===== src/rtl/muldiv_sequencer.sv =====
// muldiv_sequencer: multi-cycle unsigned MUL / MULHU / DIVU / REMU unit.
// One shift-add (multiply) or restoring shift-subtract (divide) iteration
// per clock, WIDTH iterations per operation. The upstream pipeline is
// frozen through `stall` while an operation is being accepted or is running;
// `done` pulses for one cycle with `result` valid, and `result` then holds
// until the next operation completes.
//
// Handshake: `start` is a request that is only honoured in IDLE when
// `flush` is low; there is no ready output -- the requester must keep the
// instruction (and start) in place while `stall` is high. A request made
// outside IDLE is dropped, not queued.

module muldiv_sequencer #(
    parameter int WIDTH = 32
) (
    input  logic             clk,
    input  logic             reset,
    input  logic             start,
    input  logic [1:0]       op,
    input  logic [WIDTH-1:0] a,
    input  logic [WIDTH-1:0] b,
    input  logic             flush,
    output logic             stall,
    output logic             busy,
    output logic             done,
    output logic [WIDTH-1:0] result,
    output logic [1:0]       dbg_state
);

    localparam int CNT_W = $clog2(WIDTH) + 1;
    localparam logic [CNT_W-1:0] LAST_CNT = CNT_W'(WIDTH - 1);

    typedef enum logic [1:0] {
        S_IDLE = 2'd0,
        S_RUN  = 2'd1,
        S_DONE = 2'd2
    } state_t;

    // Operation encodings: op[1] selects divide, op[0] selects the
    // "upper" half (high product / remainder) of the final {acc, q} pair.
    localparam logic [1:0] OP_MUL   = 2'b00;
    localparam logic [1:0] OP_MULHU = 2'b01;
    localparam logic [1:0] OP_DIVU  = 2'b10;
    localparam logic [1:0] OP_REMU  = 2'b11;

    state_t              r_state;
    state_t              w_state_next;
    logic [CNT_W-1:0]    r_cnt;
    logic [WIDTH:0]      r_acc;
    logic [WIDTH-1:0]    r_q;
    logic [WIDTH-1:0]    r_opnd_b;
    logic [1:0]          r_op;
    logic [WIDTH-1:0]    r_result;

    logic                w_accept;
    logic                w_last;

    // Multiply iteration signals.
    logic [WIDTH:0]      w_mul_sum;
    logic [WIDTH:0]      w_mul_acc;
    logic [WIDTH-1:0]    w_mul_q;

    // Divide iteration signals. The difference carries one extra bit so
    // its MSB is the borrow of the trial subtraction.
    logic [WIDTH:0]      w_div_shift;
    logic [WIDTH+1:0]    w_div_diff;
    logic                w_div_ok;
    logic [WIDTH:0]      w_div_acc;
    logic [WIDTH-1:0]    w_div_q;

    // Selected iteration outcome and the value it would publish.
    logic [WIDTH:0]      w_iter_acc;
    logic [WIDTH-1:0]    w_iter_q;
    logic [WIDTH-1:0]    w_iter_result;

    assign w_accept = (r_state == S_IDLE) && start && !flush;
    assign w_last   = (r_cnt == LAST_CNT);

    // State register.
    always_ff @(posedge clk or posedge reset) begin
        if (reset) begin
            r_state <= S_IDLE;
        end else begin
            r_state <= w_state_next;
        end
    end

    // Next-state logic; flush always returns the unit to IDLE.
    always_comb begin
        w_state_next = r_state;
        case (r_state)
            S_IDLE: begin
                if (w_accept) begin
                    w_state_next = S_RUN;
                end
            end
            S_RUN: begin
                if (flush) begin
                    w_state_next = S_IDLE;
                end else if (w_last) begin
                    w_state_next = S_DONE;
                end
            end
            S_DONE: begin
                w_state_next = S_IDLE;
            end
            default: begin
                w_state_next = S_IDLE;
            end
        endcase
    end

    // One shift-add step: conditionally add the multiplicand, then shift
    // the {acc, q} pair right so the next multiplier bit lands in q[0].
    always_comb begin
        w_mul_sum = r_acc;
        if (r_q[0]) begin
            w_mul_sum = r_acc + {1'b0, r_opnd_b};
        end
        w_mul_acc = {1'b0, w_mul_sum[WIDTH:1]};
        w_mul_q   = {w_mul_sum[0], r_q[WIDTH-1:1]};
    end

    // One restoring-division step: bring the next dividend bit into the
    // partial remainder and keep the subtraction only if it did not borrow.
    // A zero divisor never borrows, which yields all-ones quotient and the
    // dividend as remainder without any special casing.
    always_comb begin
        w_div_shift = {r_acc[WIDTH-1:0], r_q[WIDTH-1]};
        w_div_diff  = {1'b0, w_div_shift} - {2'b00, r_opnd_b};
        w_div_ok    = !w_div_diff[WIDTH+1];
        w_div_acc   = w_div_ok ? w_div_diff[WIDTH:0] : w_div_shift;
        w_div_q     = {r_q[WIDTH-2:0], w_div_ok};
    end

    // Choose the active algorithm and the half of the result to publish.
    always_comb begin
        w_iter_acc = w_mul_acc;
        w_iter_q   = w_mul_q;
        if (r_op[1]) begin
            w_iter_acc = w_div_acc;
            w_iter_q   = w_div_q;
        end
        case (r_op)
            OP_MUL:   w_iter_result = w_iter_q;
            OP_MULHU: w_iter_result = w_iter_acc[WIDTH-1:0];
            OP_DIVU:  w_iter_result = w_iter_q;
            OP_REMU:  w_iter_result = w_iter_acc[WIDTH-1:0];
            default:  w_iter_result = w_iter_q;
        endcase
    end

    // Datapath registers: capture on accept, iterate in RUN, publish the
    // result on the final iteration. A flush freezes everything in place.
    always_ff @(posedge clk or posedge reset) begin
        if (reset) begin
            r_cnt    <= '0;
            r_acc    <= '0;
            r_q      <= '0;
            r_opnd_b <= '0;
            r_op     <= 2'b00;
            r_result <= '0;
        end else begin
            case (r_state)
                S_IDLE: begin
                    if (w_accept) begin
                        r_op     <= op;
                        r_opnd_b <= b;
                        r_q      <= a;
                        r_acc    <= '0;
                        r_cnt    <= '0;
                    end
                end
                S_RUN: begin
                    if (!flush) begin
                        r_acc <= w_iter_acc;
                        r_q   <= w_iter_q;
                        r_cnt <= r_cnt + 1'b1;
                        if (w_last) begin
                            r_result <= w_iter_result;
                        end
                    end
                end
                default: begin
                end
            endcase
        end
    end

    assign stall     = w_accept || (r_state == S_RUN);
    assign busy      = (r_state == S_RUN);
    assign done      = (r_state == S_DONE) && !flush;
    assign result    = r_result;
    assign dbg_state = r_state;

endmodule

===== config.mk =====
export PLATFORM = asap7
export DESIGN_NAME = muldiv_sequencer
export DESIGN_NICKNAME = d
export VERILOG_FILES = /design/src/rtl/muldiv_sequencer.sv
export SDC_FILE = /design/constraint.sdc
export NUM_CORES = 1
export LEC_CHECK = 0
export CELL_PAD_IN_SITES_DETAIL_PLACEMENT = 0
export CELL_PAD_IN_SITES_GLOBAL_PLACEMENT = 1
export CORE_ASPECT_RATIO = 2
export CORE_MARGIN = 2
export CORE_UTILIZATION = 35
export CORNER = TC
export CTS_BUF_LIST = BUFx8_ASAP7_75t_R
export CTS_CLUSTER_SIZE = 40
export DETAILED_ROUTE_END_ITERATION = 7
export DONT_BUFFER_PORTS = 1
export GPL_TIMING_DRIVEN = 0
export HOLD_SLACK_MARGIN = 3.0
export PLACE_DENSITY = 0.63
export SLEW_MARGIN = 25
export SYNTH_ARGS = -nofsm -noshare
export SYNTH_HDL_FRONTEND = slang
export SYNTH_SLANG_ARGS = --single-unit

===== constraint.sdc =====
# times in ps, capacitances in fF
create_clock -name clk -period 470 [get_ports clk]
set_input_delay 23.5 -clock clk [delete_from_list [all_inputs] [get_ports clk]]
set_output_delay 23.5 -clock clk [all_outputs]
set_load 3 [all_outputs]

==> metrics.txt <==
status finished, violations left; violated checks setup timing; hpwl dp 5.84 mm; Slew Viols, Final 0; Tmin final 504 ps; Critical Path End Type flop; crit path launch type flop; Fin. Hold Viols 0; clock root buffer BUFx8; Syn Area/Cell 0.128 sq um; grt ovf 0; Max H-tree Level 4; Yosys cell types 49; DR WL/cell 3.25 um; fmax 1990 MHz; post-synthesis cell count 1620; largest net degree at the start of global routing 44; slack of the critical path -33.7 ps; Worst Tran Pin Value 122 ps; io pins 107; R2R depth 15; critical path data required time 523 ps; Placed Cells 2013; Reg clk slew, reported paths 19 ps; Hold WS 8.34 ps; Primary FF master, synth DFFASRHQNx1; RD Place Congestion 0.598; initial DRC count 409; sequential share of the synthesized area 25.5%; n_diodes 0; Core ar. 582 sq um; Worst Hold Class in -> reg; Placement Cell Area 222 sq um; drt pass-1 iters 4; DIE AREA 813 sq um; Total Nets Final 2041; number of synthesized register bits 139; Ys Warns 1; Max clock buf depth 2; multi-input logic area 138 sq um; relative slew slack 61.8%; number of global-route vias before repair 15549; maxcap violations 0; most common cell in the netlist DFFASRHQNx1; Seq. cell area 52.7 sq um; Total Routing Usage GR 10.5%; Total Routed Length 7.27 mm; Die Span Y 38.4 um; Final ANT Viol Nets 0; row count 126; first-pass GRT wire length 10.2 mm; unrepaired setup endpoints after global routing yes; maximum vdd drop 0.00293 V; ratio of cells with drive above 1 in the final layout 48.4%; CTS tree done; final core utilization 41.4%; Post-synth top cells DFFASRHQNx1 (139), AND2x2 (122), INVx1 (115), AO21x1 (114), NAND2x1 (109); Final Power 0.00256 W; Tcrit/Tclk final 107%; Synth-to-Final Area Change 16.5%; WP data arrival 557 ps; vias 17521; top-area cell type share of the netlist area 25.5%; crit path kind reg -> reg; FILL cells 3129; starting density of the core 35.5%; worst hold path stage count 4; R2R Setup Slk -34 ps; Residual DRC 0; vias per cell 7.84; LEAKAGE 196 nW; CTS Buf Count 17; IO Port Bufs 0; Final Cell Area 241 sq um; clk sinks 139; fin cells 2234; Area contributors post-synth DFFASRHQNx1 (25%), XNOR2x2 (6.7%), OA21x2 (5.2%); fraction of registers with async set/reset 100%; cell taking the most area after synthesis DFFASRHQNx1; Chip Width 21.2 um; setup violators final 56; Max Clock Skew 6.78 ps; Netlist Area Pre-Place 207 sq um; Pwr Density 10600 nW/um^2; worst-skew pair later-pin latency 70 ps; CP Max Fanout 10
[layer usage]
metal	GRT usage, %	wire, um
M4	1.68	418
M3	25.6	4200
M5	2.89	250
M6	0	0
M7	0	0
M2	19.6	2400
[power by group]
group / switching [W] / total [W] / internal (W)
logic: 0.000933 / 0.00180 / 0.000866
registers: 0.0000634 / 0.000461 / 0.000398
clock network: 0.000163 / 0.000300 / 0.000137
total: 0.00116 / 0.00256 / 0.00140
[state kept, by name, summed over array words and instances, names as in the netlist]
signal	flops
r_cnt	6
dbg_state	2
result	32
r_opnd_b	32
r_op	2
r_q	32
r_acc	33
[through the flow]
step	setup slack (ps)	setup TNS, ps
2_1_floorplan	-33.1	-601
3_3_place_gp	-137	-14867
3_5_place_dp	-138	-6684
4_1_cts	-42.0	-1363
5_1_grt	-46.2	-1609
6_report	-33.7	-946
[cell type report]
cell class	count	area share, %
Multi-Input combinational cell	1224	57.3
Sequential cell	139	21.9
Timing Repair Buffer	192	6.43
Buffer	131	4.62
Tap cell	252	3.05
Tie cell	139	2.52
Inverter	125	2.37
Clock buffer	17	1.23
Clock inverter	15	0.605
[final timing paths]
kind	end	start
max	result[11]	r_opnd_b[0]
min in group asynchronous	r_cnt[2]	reset
max reg2reg	result[11]	r_opnd_b[0]
min reg2reg	result[24]	result[24]
min	r_opnd_b[23]	b[23]
max in group asynchronous	r_acc[32]	reset
[critical path: stages (launching register included)]
cell,delay (ps)
DFFASRHQNx1,68
INVx2,17
AND2x4,22
FAx1,22
MAJx2,35
MAJx2,29
AO32x1,29
BUFx3,23
AOI21x1,32
AOI221x1,30
BUFx6f,30
BUFx12f,23
AND4x1,17
OR4x1,44
OA211x2,39
AOI21x1,14
[placed cells by master, fill, tap and decap left out, types with 5 or more instances in the layout]
cell,synthesis,layout
AND2x2,122,120
AND3x1,67,65
AND4x1,31,31
AND5x1,9,9
AO211x2,6,6
AO21x1,114,112
AO221x1,26,25
AO22x1,13,13
AO31x2,9,9
AO32x1,16,15
AOI211x1,14,14
AOI21x1,47,47
AOI22x1,5,5
BUFx2,103,262
BUFx3,17,41
BUFx6f,9,11
BUFx8,0,17
DFFASRHQNx1,139,139
INVx1,115,115
INVx2,9,13
MAJx2,39,39
NAND2x1,109,109
NAND3x1,11,11
NOR2x1,23,22
NOR3x1,6,6
OA211x2,88,88
OA21x2,106,106
OA22x2,16,16
OA31x2,10,10
OAI21x1,29,29
OAI22x1,20,20
OR2x2,60,60
OR3x1,53,53
OR4x1,31,31
TIEHIx1,1,139
XNOR2x2,86,86
XOR2x2,38,38
[timing repair]
item,4_1_cts,5_1_grt
resized for setup,15,3
endpoints found under the hold margin,174,2
cloned,1,0
pin swaps,12,9
hold buffers,161,2
setup buffers,17,8
setup endpoints to repair,65,64
[kinds of logic after synthesis]
logic type	after synthesis	share of synthesized area (%)
and+or+nand+nor	528	23.6
adders and majority gates	41	2.67
buffers and inverters	256	7.89
DFF	139	25.5
other	1	0.0211
xor gates and xnor gates	127	9.87
AOI/OAI and AO/OA	528	30.5
Note: power is estimated with default switching activity, not from simulation.
